--- src/rtl/vec_mem_pkg.sv ---
// Shared types and constants for the vector memory stage.
package vec_mem_pkg;

  localparam int unsigned WORD_W     = 32;
  localparam int unsigned LANES      = 16;
  localparam int unsigned LANE_W     = 8;
  localparam int unsigned VEC_W      = LANES * LANE_W;
  localparam int unsigned BEATS      = VEC_W / WORD_W;
  localparam int unsigned ADDR_W     = 32;
  localparam int unsigned BEAT_IDX_W = $clog2(BEATS);

  // Low address bits that must be zero for a 16-byte aligned vector access.
  localparam logic [3:0] VEC_ALIGN_MASK = 4'hF;

  localparam logic [BEAT_IDX_W-1:0] LAST_BEAT = BEAT_IDX_W'(BEATS - 1);

  typedef enum logic [1:0] {
    StIdle,
    StXfer,
    StWait,
    StDone
  } vec_state_e;

  // Byte address of beat idx; each beat is one 4-byte word, wraps modulo 2^ADDR_W.
  function automatic logic [ADDR_W-1:0] beat_addr(input logic [ADDR_W-1:0]     base,
                                                  input logic [BEAT_IDX_W-1:0] idx);
    return base + ADDR_W'({idx, 2'b00});
  endfunction

endpackage

--- src/rtl/vec_mem_stage_if.sv ---
// Pipeline-side request/response and data-RAM port of the vector memory stage.
interface vec_mem_stage_if;
  import vec_mem_pkg::*;

  logic              mem_req_i;
  logic              mem_we_i;
  logic [ADDR_W-1:0] addr_i;
  logic [VEC_W-1:0]  data_b_i;
  logic              stall_o;
  logic [VEC_W-1:0]  q_b_o;
  logic              done_o;
  logic              align_err_o;
  logic              ram_en_o;
  logic              ram_we_o;
  logic [ADDR_W-1:0] ram_addr_o;
  logic [WORD_W-1:0] ram_wd_o;
  logic [WORD_W-1:0] ram_rd_i;

  // Pipeline and RAM environment.
  modport master (
    output mem_req_i, mem_we_i, addr_i, data_b_i, ram_rd_i,
    input  stall_o, q_b_o, done_o, align_err_o, ram_en_o, ram_we_o, ram_addr_o, ram_wd_o
  );

  // The memory stage itself.
  modport slave (
    input  mem_req_i, mem_we_i, addr_i, data_b_i, ram_rd_i,
    output stall_o, q_b_o, done_o, align_err_o, ram_en_o, ram_we_o, ram_addr_o, ram_wd_o
  );

endinterface

--- src/rtl/vec_beat_pack.sv ---
// Beat slicing of the store vector and assembly of read beats into the load result.
module vec_beat_pack
  import vec_mem_pkg::*;
(
  input  logic                  clk,
  input  logic                  reset,
  input  logic [VEC_W-1:0]      vec,
  input  logic [BEAT_IDX_W-1:0] sel,
  output logic [WORD_W-1:0]     beat,
  input  logic                  cap_en,
  input  logic [BEAT_IDX_W-1:0] cap_idx,
  input  logic [WORD_W-1:0]     cap_data,
  input  logic                  commit,
  output logic [VEC_W-1:0]      q
);

  logic [BEATS-1:0][WORD_W-1:0] vec_beats;
  logic [BEATS-1:0][WORD_W-1:0] asm_q;
  logic [BEATS-1:0][WORD_W-1:0] merged;
  logic [BEATS-1:0][WORD_W-1:0] q_q;

  assign vec_beats = vec;
  assign q         = q_q;

  // Select the store word for the current beat.
  always_comb begin
    beat = vec_beats[sel];
  end

  // Overlay the incoming read word onto the partially assembled vector.
  always_comb begin
    merged          = asm_q;
    merged[cap_idx] = cap_data;
  end

  // Assemble beats privately; the visible result only changes when the last beat commits.
  always_ff @(posedge clk) begin
    if (reset) begin
      asm_q <= '0;
      q_q   <= '0;
    end else if (cap_en) begin
      asm_q <= merged;
      if (commit) begin
        q_q <= merged;
      end
    end
  end

endmodule

--- src/rtl/vec_mem_stage.sv ---
// Vector memory stage: moves a 128-bit vector as four 32-bit beats over one RAM port.
module vec_mem_stage
  import vec_mem_pkg::*;
(
  input  logic            clk,
  input  logic            reset,
  vec_mem_stage_if.slave  bus
);

  vec_state_e              state_q, state_d;
  logic [BEAT_IDX_W-1:0]   beat_q, beat_d;
  logic [ADDR_W-1:0]       base_q, base_d;
  logic                    we_q, we_d;
  logic [VEC_W-1:0]        data_q, data_d;
  logic                    err_q, err_d;

  logic                    stall;
  logic                    done;
  logic                    align_err;
  logic                    ram_en;
  logic                    ram_we;
  logic [ADDR_W-1:0]       ram_addr;
  logic [WORD_W-1:0]       ram_wd;
  logic                    cap_en;
  logic [BEAT_IDX_W-1:0]   cap_idx;
  logic                    commit;
  logic [WORD_W-1:0]       beat_wd;
  logic [VEC_W-1:0]        q_b;

  vec_beat_pack u_pack (
    .clk      (clk),
    .reset    (reset),
    .vec      (data_q),
    .sel      (beat_q),
    .beat     (beat_wd),
    .cap_en   (cap_en),
    .cap_idx  (cap_idx),
    .cap_data (bus.ram_rd_i),
    .commit   (commit),
    .q        (q_b)
  );

  // Next-state and output decode; outputs default to idle values.
  always_comb begin
    state_d   = state_q;
    beat_d    = beat_q;
    base_d    = base_q;
    we_d      = we_q;
    data_d    = data_q;
    err_d     = err_q;
    stall     = 1'b0;
    done      = 1'b0;
    align_err = 1'b0;
    ram_en    = 1'b0;
    ram_we    = 1'b0;
    ram_addr  = '0;
    ram_wd    = '0;
    cap_en    = 1'b0;
    cap_idx   = '0;
    commit    = 1'b0;

    unique case (state_q)
      StIdle: begin
        stall = bus.mem_req_i;
        if (bus.mem_req_i) begin
          base_d = bus.addr_i;
          we_d   = bus.mem_we_i;
          data_d = bus.data_b_i;
          beat_d = '0;
          if ((bus.addr_i[3:0] & VEC_ALIGN_MASK) == 4'h0) begin
            err_d   = 1'b0;
            state_d = StXfer;
          end else begin
            err_d   = 1'b1;
            state_d = StDone;
          end
        end
      end

      StXfer: begin
        stall    = 1'b1;
        ram_en   = 1'b1;
        ram_we   = we_q;
        ram_addr = beat_addr(base_q, beat_q);
        if (we_q) begin
          ram_wd = beat_wd;
        end
        // Read data trails its issue by one cycle, so capture the previous beat.
        if (!we_q && (beat_q != '0)) begin
          cap_en  = 1'b1;
          cap_idx = beat_q - BEAT_IDX_W'(1);
        end
        if (beat_q == LAST_BEAT) begin
          state_d = we_q ? StDone : StWait;
        end else begin
          beat_d = beat_q + BEAT_IDX_W'(1);
        end
      end

      StWait: begin
        stall   = 1'b1;
        cap_en  = 1'b1;
        cap_idx = LAST_BEAT;
        commit  = 1'b1;
        state_d = StDone;
      end

      StDone: begin
        // The request still presented here is the instruction just completed.
        done      = 1'b1;
        align_err = err_q;
        state_d   = StIdle;
      end

      default: state_d = StIdle;
    endcase
  end

  // State and captured request registers.
  always_ff @(posedge clk) begin
    if (reset) begin
      state_q <= StIdle;
      beat_q  <= '0;
      base_q  <= '0;
      we_q    <= 1'b0;
      data_q  <= '0;
      err_q   <= 1'b0;
    end else begin
      state_q <= state_d;
      beat_q  <= beat_d;
      base_q  <= base_d;
      we_q    <= we_d;
      data_q  <= data_d;
      err_q   <= err_d;
    end
  end

  assign bus.stall_o     = stall;
  assign bus.done_o      = done;
  assign bus.align_err_o = align_err;
  // A reset cycle never issues a RAM access, so an aborted store stops at once.
  assign bus.ram_en_o    = ram_en & ~reset;
  assign bus.ram_we_o    = ram_we & ~reset;
  assign bus.ram_addr_o  = ram_addr;
  assign bus.ram_wd_o    = ram_wd;
  assign bus.q_b_o       = q_b;

endmodule

--- src/flat_wrapper.sv ---
// flat-port wrapper written by rule: the top's interface ports become plain ports
module vec_mem_stage_flat import vec_mem_pkg::*;
  (clk, reset, bus_mem_req_i, bus_mem_we_i, bus_addr_i, bus_data_b_i, bus_ram_rd_i, bus_stall_o, bus_q_b_o, bus_done_o, bus_align_err_o, bus_ram_en_o, bus_ram_we_o, bus_ram_addr_o, bus_ram_wd_o);
  vec_mem_stage_if bus_i ();
  input  logic clk;
  input  logic reset;
  input wire logic [$bits(bus_i.mem_req_i)-1:0] bus_mem_req_i;
  input wire logic [$bits(bus_i.mem_we_i)-1:0] bus_mem_we_i;
  input wire logic [$bits(bus_i.addr_i)-1:0] bus_addr_i;
  input wire logic [$bits(bus_i.data_b_i)-1:0] bus_data_b_i;
  input wire logic [$bits(bus_i.ram_rd_i)-1:0] bus_ram_rd_i;
  output wire logic [$bits(bus_i.stall_o)-1:0] bus_stall_o;
  output wire logic [$bits(bus_i.q_b_o)-1:0] bus_q_b_o;
  output wire logic [$bits(bus_i.done_o)-1:0] bus_done_o;
  output wire logic [$bits(bus_i.align_err_o)-1:0] bus_align_err_o;
  output wire logic [$bits(bus_i.ram_en_o)-1:0] bus_ram_en_o;
  output wire logic [$bits(bus_i.ram_we_o)-1:0] bus_ram_we_o;
  output wire logic [$bits(bus_i.ram_addr_o)-1:0] bus_ram_addr_o;
  output wire logic [$bits(bus_i.ram_wd_o)-1:0] bus_ram_wd_o;
  assign bus_i.mem_req_i = bus_mem_req_i;
  assign bus_i.mem_we_i = bus_mem_we_i;
  assign bus_i.addr_i = bus_addr_i;
  assign bus_i.data_b_i = bus_data_b_i;
  assign bus_i.ram_rd_i = bus_ram_rd_i;
  assign bus_stall_o = bus_i.stall_o;
  assign bus_q_b_o = bus_i.q_b_o;
  assign bus_done_o = bus_i.done_o;
  assign bus_align_err_o = bus_i.align_err_o;
  assign bus_ram_en_o = bus_i.ram_en_o;
  assign bus_ram_we_o = bus_i.ram_we_o;
  assign bus_ram_addr_o = bus_i.ram_addr_o;
  assign bus_ram_wd_o = bus_i.ram_wd_o;
  vec_mem_stage u_core (.clk(clk), .reset(reset), .bus(bus_i));
endmodule
--- config.mk ---
export PLATFORM = ihp-sg13g2
export DESIGN_NAME = vec_mem_stage_flat
export DESIGN_NICKNAME = d
export VERILOG_FILES = /design/src/rtl/vec_mem_pkg.sv /design/src/rtl/vec_mem_stage_if.sv /design/src/rtl/vec_beat_pack.sv /design/src/rtl/vec_mem_stage.sv /design/src/flat_wrapper.sv
export SDC_FILE = /design/constraint.sdc
export NUM_CORES = 1
export LEC_CHECK = 0
export ABC_AREA = 0
export BUFFER_PORTS_ARGS = -buffer_cell sg13g2_buf_2
export CAP_MARGIN = 15
export CORE_ASPECT_RATIO = 2
export CORE_MARGIN = 25
export CORE_UTILIZATION = 35
export CTS_BUF_LIST = sg13g2_buf_8 sg13g2_buf_16
export DETAILED_ROUTE_END_ITERATION = 8
export GPL_ROUTABILITY_DRIVEN = 0
export HOLD_SLACK_MARGIN = 0.03
export PLACE_DENSITY_LB_ADDON = 0.1
export SLEW_MARGIN = 30
export SYNTH_ARGS = -nofsm -noshare
export SYNTH_HDL_FRONTEND = slang
export SYNTH_SLANG_ARGS = --single-unit
--- constraint.sdc ---
create_clock -name clk -period 1.8 [get_ports clk]
set_clock_uncertainty 0.2 [all_clocks]
set_input_delay 0.36 -clock clk [delete_from_list [all_inputs] [get_ports clk]]
set_output_delay 0.36 -clock clk [all_outputs]
set_load 0.005 [all_outputs]
==> results of run 1 <==
## per-stage QoR
step	setup WS, ns	power (mW)	hold WS [ns]
after global routing	-0.379	22.5	0.0304
after detailed placement	0.0570	13.7	0.0846
after floorplan	0.0652	13.1	0.0694
final	-0.208	21.9	0.0903
after global placement	0.0687	13.7	0.0839
after CTS	-0.252	21.9	0.0302
## cell families (layout without fill, tap and decap cells)
logic type,count (synthesis),count (layout),share of synthesized area (%)
compound gates,421,421,11.7
xor+xnor,16,16,0.704
buf+inv,190,942,5.02
flops,390,390,58.0
mux,32,32,3.70
other cells,1,390,0.0220
simple gates,910,910,20.9
## worst max-delay path: cells and delay by family, from the launching register on
family	cells	cell delay, ns
buffers and inverters	3	0.29
AND/OR/NAND/NOR	4	0.62
flip-flops	1	0.18
AO/OA/AOI/OAI	1	0.07
## path summary, 6_finish.rpt
path                startpoint                 end  cells past startpoint
max          u_core.base_q[18]  bus_ram_addr_o[29]                      8
max reg2reg  u_core.state_q[0]   u_core.base_q[19]                      7
min reg2reg  u_core.data_q[84]   u_core.data_q[84]                      2
min              bus_addr_i[7]    u_core.base_q[7]                      3
## layout make-up
cell class              instances  area share [%]
inverters                       5          0.0624
clock buffers                  65            6.34
multi-input cells            1379            26.4
tie cells                     390            6.08
repair buffers                871            20.0
flip-flops and latches        390            41.1
clock inverters                 1          0.0156
## sequential cells by signal (all words and copies together), names as in the netlist
register / flops
u_core.u_pack.q: 128
u_core.we_q: 1
u_core.data_q: 128
u_core.base_q: 32
u_core.u_pack.asm_q: 96
u_core.state_q: 2
u_core.err_q: 1
u_core.beat_q: 2
## per-layer routing
layer,vias up,global-route usage (%)
Metal3,168,13.7
Metal2,7222,20.3
Metal4,0,0
Metal1,8677,-
Metal5,-,0
## repair_timing
action / CTS / global route
hold buffers: 173 / 6
setup buffers: 8 / 10
hold endpoints to repair: 212 / 9
gates resized for setup: 57 / 27
pin swaps: 10 / 7
endpoints found under the setup margin: 63 / 62
## power breakdown
group,internal (mW),switching (mW),total [mW]
Clock,5.24,2.67,7.91
Sequential,12.1,0.116,12.2
Combinational,0.851,0.849,1.70
Total,18.2,3.63,21.9
## cell usage after synthesis (9+ instances only)
library cell  count  area share (%)
dfrbpq_1        390              58
buf_4             9            0.40
o21ai_1          15            0.41
and2_1            9            0.25
buf_2            49             1.3
a21oi_1         401              11
nand4_1          10            0.33
nor2b_1          35            0.96
nor2_1           28            0.62
mux4_1           32             3.7
xor2_1           12            0.53
nand3_1          10            0.28
or3_1            14            0.54
nand2_1         782              17
buf_1           119             2.6
==> reports/qor.yml, run 1 <==
run_status:
  status: "finished, violations left"
  violations: "negative setup slack"
floorplanning:
  start_util_pct: 35.3
  num_rows: 114
  die_x_um: 267
  nWellTaps: 0
  core-area_sq_um: 93300
  die_area_sq_um: 129000
  ios: 393
  dieHeight_um: 484
flow_run:
  drv_cap: 0
finish:
  multi_input_area_sq_um: 12300
  nNetsFinal: 3291
  final_cell_mix: "nand2_1 (779), buf_2 (422), a21oi_1 (398)"
  antenna_cells: 0
  syn_to_final_growth_pct: 41.2
  seqCellArea_sq_um: 19100
  layout_commonest_cell: "nand2_1"
  utilization_pct: 49.9
  nFillCells: 5451
  drive_gt1_share_pct: 18.3
  stdcell_count: 3101
  finalInstanceArea_sq_um: 46500
route:
  drt_iter0_drc: 604
  metal3_length_um: 38800
  vias: 16067
  vias_per_cell: 5.18
  drc: 0
  wl_per_cell_um: 27.1
  routed.top_layer: "Metal4"
  antenna_left: 0
  finalWirelength_um: 84200
  metal2Wirelength_um: 44300
  wl_metal4_um: 1060
  drtPass1Iterations: 4
synthesis:
  synthFlopType: "dfrbpq_1"
  yosysSeqAreaShare_pct: 58.0
  netlist_instances: 1960
  synth_seq_cells: 390
  syn_avg_cell_area_sq_um: 16.8
  synth.distinct_cells: 30
  syn_area_sq_um: 33000
  yosysWarnings: 1
cts:
  clkLatencyLatePin_ns: 0.29
  clock-sinks: 390
  cts_buffers: 58
  clkTransAtPathRegs_ns: 0.03
  htree_levels: 3
  cts_tree: "done"
  cts_root_buffer: "buf_16"
  clock_path_buffers: 3
setup_path:
  cp_max_fo: 4
  critPathRequiredTime_ns: 1.24
  slowest_delay_ns: 0.20
  reg2reg_slack_ns: 0.17
  crit_path_cell_trace: "and4_1 > and4_1 > buf_2 > buf_1 > nand2_2 > or4_1 > a21oi_2 > buf_2"
  worst_setup_path_end_kind: "output pin"
  start_kind: "flip-flop"
  critPathSlowestCell: "or4_1"
  path_class: "flip-flop to output pin"
  cp.arrival_ns: 1.45
power:
  p_per_area_nw_per_um2: 470
  leakagePower_nw: 3190
  vdd_drop_max_mv: 32.6
sta:
  drv_slew: 0
  worstMarginPinSlew_ns: 0.325
  hold_viol: 0
  fin_tns_setup_ns: -3.16
  min_period_ns: 2.01
  max_freq_ghz: 0.498
  finalSetupViolCount: 26
  finalCritPeriodShare_pct: 112
  fin_ws_ns: -0.208
  drv_fanout: 0
  rsz0062_at_grt: "yes"
  maxSlewHeadroom_pct: 87.0
placement:
  dp.cells: 2840
  port_buffers: 392
  place_hpwl_um: 68300
  dpl_cell_area_sq_um: 40100
global_route:
  gr-total-overflow: 0
  grt_pass1_vias: 17158
  grt_max_degree: 9
  grt_pass1_wl_um: 125000
  grt_usage_pct: 8.36
  antenna_found_initial: 0
hold_path:
  hold_class: "primary input to flip-flop"
Note: power is estimated with default switching activity, not from simulation.
==> inputs of run 2 (changes only) <==
==> constraint.sdc (replaced) <==
create_clock -name clk -period 1.8 [get_ports clk]
set_clock_uncertainty 0.2 [all_clocks]
set_input_delay 0.09 -clock clk [delete_from_list [all_inputs] [get_ports clk]]
set_output_delay 0.09 -clock clk [all_outputs]
set_load 0.005 [all_outputs]
==> reports/qor.yml, run 2 (same netlist as run 1, synthesis figures left out) <==
run_status:
  status: "finished, final reports clean"
sta:
  drv_slew: 0
  rsz0062_at_grt: "yes"
  whs_ns: 0.0924
  drv_fanout: 0
  maxSlewHeadroom_pct: 85.6
  min_period_ns: 1.79
  worstMarginPinSlew_ns: 0.360
  fin_tns_setup_ns: 0
  finalCritPeriodShare_pct: 99.5
  max_freq_ghz: 0.559
  hold_viol: 0
  finalSetupViolCount: 0
power:
  vdd_drop_max_mv: 12.8
  power_mw: 21.8
  leakagePower_nw: 3210
  p_per_area_nw_per_um2: 471
cts:
  cts_root_buffer: "buf_16"
  clkLatencyLatePin_ns: 0.29
  htree_levels: 3
  cts_buffers: 58
  clock-sinks: 390
  cts_tree: "done"
  clock_path_buffers: 3
  clkTransAtPathRegs_ns: 0.03
setup_path:
  path_class: "flip-flop to output pin"
  cp_max_fo: 7
  start_kind: "flip-flop"
  cp.arrival_ns: 1.50
  worst_setup_path_end_kind: "output pin"
  critPathRequiredTime_ns: 1.51
finish:
  stdcell_count: 3108
  utilization_pct: 49.7
  nFillCells: 5399
  drive_gt1_share_pct: 17.8
  antenna_cells: 0
  final_cell_mix: "nand2_1 (779), buf_2 (425), a21oi_1 (395)"
  nNetsFinal: 3298
  syn_to_final_growth_pct: 40.8
  layout_commonest_cell: "nand2_1"
global_route:
  grt_max_degree: 9
  grt_pass1_vias: 17409
  grt_pass1_wl_um: 126000
  gr-total-overflow: 0
  grt_usage_pct: 8.41
  antenna_found_initial: 0
route:
  antenna_left: 0
  drtPass1Iterations: 4
  finalWirelength_um: 84200
  vias_per_cell: 5.14
  drc: 0
  wl_per_cell_um: 27.1
  drt_iter0_drc: 697
  vias: 15980
floorplanning:
  num_rows: 114
  die_x_um: 267
  start_util_pct: 35.3
  dieHeight_um: 484
  die_area_sq_um: 129000
  core-area_sq_um: 93300
  ios: 393
  nWellTaps: 0
placement:
  dp.cells: 2821
  place_hpwl_um: 67600
  port_buffers: 392
flow_run:
  drv_cap: 0
hold_path:
  hold_class: "flip-flop to flip-flop"
run 2: cell count changes in the layout (fill, tap and decap cells not counted), moves of 7 or more:
cell           previous run  this run
nor2b_1                  22        34
dfrbpq_2                  9        16
nor2b_2                  13         1
dlygate4sd3_1           179       197
dfrbpq_1                381       374
run 2: worst max-delay path, stage by stage, from the launching register on:
cell and delay (ns):
dfrbpq_2 0.19, and4_1 0.17, and4_2 0.20, nand4_1 0.13
buf_2 0.14, buf_1 0.08, o21ai_1 0.10, a21oi_1 0.11
buf_2 0.10
run 2: where the power goes:
part	internal [mW]	switching [mW]
combinational	0.820	0.835
clock	5.24	2.68
sequential	12.1	0.126
run 2: cell type report:
class	count	area, sq um	share of cell area, %
multi-input cells	1379	12300	26.4
tie cells	390	2830	6.10
flip-flops and latches	390	19100	41.2
inverters	5	32.7	0.0704
repair buffers	878	9180	19.8
clock buffers	65	2950	6.35
clock inverters	1	7.26	0.0156
run 2: worst paths after layout:
| path | endpoint | startpoint | cells after the start | slack, ns |
|---|---|---|---|---|
| setup reg to reg | u_core.u_pack.asm_q[41] | u_core.state_q[1] | 7 | 0.25 |
| setup / recovery | bus_ram_addr_o[23] | u_core.base_q[15] | 8 | 0.01 |
| hold / removal | u_core.u_pack.q[108] | u_core.u_pack.q[108] | 2 | 0.09 |
| hold reg to reg | u_core.u_pack.q[108] | u_core.u_pack.q[108] | 2 | 0.09 |
run 2: metrics by stage:
stage	area [sq um]	worst slack, ns
after floorplan	35800	0.335
after global placement	39900	0.175
after detailed placement	39900	0.153
after CTS	46200	-0.0400
after global routing	46400	-0.132
final	46400	0.00984
run 2: metal layers:
layer | global-route usage, % | vias to the layer above | wire [um] | part of all wire (%)
Metal5 | 0 | - | 0 | 0
Metal4 | 0 | 0 | 697 | 0.83
Metal3 | 13.8 | 116 | 39000 | 46
Metal2 | 20.4 | 7168 | 44500 | 53
Metal1 | - | 8696 | - | -
run 2: what timing repair did:
item | 4_1_cts | 5_1_grt
hold buffers | 197 | 0
endpoints found under the setup margin | 47 | 45
endpoints found under the hold margin | 295 | 0
pin swaps | 7 | 11
setup buffers | 11 | 14
gates resized for setup | 20 | 39
==> inputs of run 3 (changes only) <==
Settings changed: CAP_MARGIN 15 to unset, SETUP_SLACK_MARGIN set to 0.3.
==> reports/qor.yml, run 3 (same netlist as run 1, synthesis figures left out) <==
run_status:
  status: "finished, violations left"
  violations: "negative setup slack"
power:
  clkPwrFrac_pct: 35.8
  vdd_drop_max_mv: 9.76
  p_switching_mw: 3.74
  p_per_area_nw_per_um2: 441
  swShare_pct: 16.9
  leakagePower_nw: 3070
  combPwrFrac_pct: 8.9
  seqPwrFrac_pct: 55.3
  p_int_mw: 18.4
placement:
  port_buffers: 392
  place_hpwl_um: 67600
  dp_slack_ns: 0.153
global_route:
  gr-total-overflow: 0
  grt_usage_pct: 8.51
  grt_pass1_wl_um: 127000
  antenna_found_initial: 0
  grt_max_degree: 9
  grt_pass1_vias: 17552
setup_path:
  start_kind: "flip-flop"
  crit_path_end: "bus_ram_addr_o[23]"
  path_class: "flip-flop to output pin"
  r2r-start: "u_core.beat_q[0]"
  startpoint: "u_core.base_q[15]"
  cp.arrival_ns: 1.51
  worst_setup_path_end_kind: "output pin"
  reg2reg_slack_ns: 0.04
  reg2reg_to: "u_core.u_pack.asm_q[29]"
  critPathRequiredTime_ns: 1.51
  cp_max_fo: 7
  reg2regPathDepth: 15
finish:
  syn_to_final_growth_pct: 52.6
  drive_gt1_share_pct: 28.1
  final_cell_mix: "nand2_1 (645), buf_2 (421), tiehi (390)"
  nFillCells: 5117
  layout_commonest_cell: "nand2_1"
  nNetsFinal: 3349
  antenna_cells: 0
  utilization_pct: 53.9
floorplanning:
  core-area_sq_um: 93300
  die_area_sq_um: 129000
  start_util_pct: 35.3
  num_rows: 114
  nWellTaps: 0
  die_x_um: 267
  dieHeight_um: 484
  ios: 393
cts:
  clkLatencyLatePin_ns: 0.29
  cts_root_buffer: "buf_16"
  htree_levels: 3
  cts_buffers: 58
  clock_path_buffers: 3
  cts_tree: "done"
  clock-sinks: 390
  clkTransAtPathRegs_ns: 0.03
route:
  antenna_left: 0
  wl_per_cell_um: 27.6
  vias: 16305
  vias_per_cell: 5.16
  drc: 0
  drt_iter0_drc: 703
  finalWirelength_um: 87200
  drtPass1Iterations: 4
sta:
  rsz0062_at_grt: "yes"
  finalCritPeriodShare_pct: 100
  fin_ws_ns: -0.000217
  maxSlewHeadroom_pct: 85.5
  worstMarginPinSlew_ns: 0.364
  drv_slew: 0
  hold_viol: 0
  min_period_ns: 1.80
  max_freq_ghz: 0.555
  drv_fanout: 0
  finalSetupViolCount: 1
flow_run:
  drv_cap: 0
hold_path:
  hold_class: "flip-flop to flip-flop"
==> run 3: worst min-delay path by stage <==
stage	startpoint	cells past startpoint	slack (ns)	to
5_1_grt	bus_data_b_i[56]	4	0.07	u_core.data_q[56]
4_1_cts	bus_data_b_i[56]	4	0.07	u_core.data_q[56]
2_1_floorplan	bus_ram_rd_i[0]	2	-0.006	u_core.u_pack.asm_q[64]
3_3_place_gp	bus_addr_i[20]	3	0.06	u_core.base_q[20]
6_report	u_core.u_pack.asm_q[51]	2	0.09	u_core.u_pack.asm_q[51]
3_5_place_dp	bus_data_b_i[56]	3	0.06	u_core.data_q[56]
==> run 3: what timing repair did <==
item,4_1_cts,5_1_grt
hold buffers,198,0
resized for setup,117,421
setup buffers,32,42
setup endpoints to repair,80,222
pin swaps,16,78
gates cloned,0,0
hold endpoints to repair,295,0
==> run 3: layout make-up <==
class | instances | area, sq um | area share, %
clock inverter | 1 | 7.26 | 0.0144
multi-input combinational | 1379 | 13300 | 26.5
sequential | 390 | 19100 | 38.0
timing repair buffer | 929 | 12000 | 23.9
clock buffer | 65 | 2950 | 5.86
tie | 390 | 2830 | 5.63
inverter | 5 | 29.0 | 0.0577
==> run 3: worst max-delay path, stage by stage, from the launching register on <==
cell and delay (ns):
dfrbpq_2 0.19, and4_1 0.17, and4_2 0.20, nand4_1 0.13
buf_2 0.14, buf_1 0.08, o21ai_1 0.10, a21oi_1 0.11
buf_2 0.10
==> run 3: power by group through the flow <==
stage	clock network [mW]	registers [mW]	logic [mW]
after floorplan	0	12.3	0.841
after global placement	0	12.3	1.36
after detailed placement	0	12.3	1.36
after CTS	8.05	12.3	1.76
after global routing	8.34	12.3	2.16
final	7.94	12.3	1.98
==> run 3: layer usage <==
metal | GRT usage (%) | vias up | routed length [um]
Metal5 | 0 | - | 1
Metal4 | 0 | 2 | 1020
Metal3 | 13.9 | 159 | 39600
Metal2 | 20.7 | 7346 | 46600
Metal1 | - | 8798 | -
==> run 3: stage by stage <==
step	total power, mW	hold WS (ns)	TNS [ns]	cells	area, sq um
2_1_floorplan	13.1	-0.00574	0	2349	35800
3_3_place_gp	13.7	0.0607	0	2821	39900
3_5_place_dp	13.7	0.0629	0	2821	39900
4_1_cts	22.1	0.0664	-0.127	3117	47000
5_1_grt	22.8	0.0688	-1.48	3159	50300
6_report	22.2	0.0914	-0.000217	3159	50300
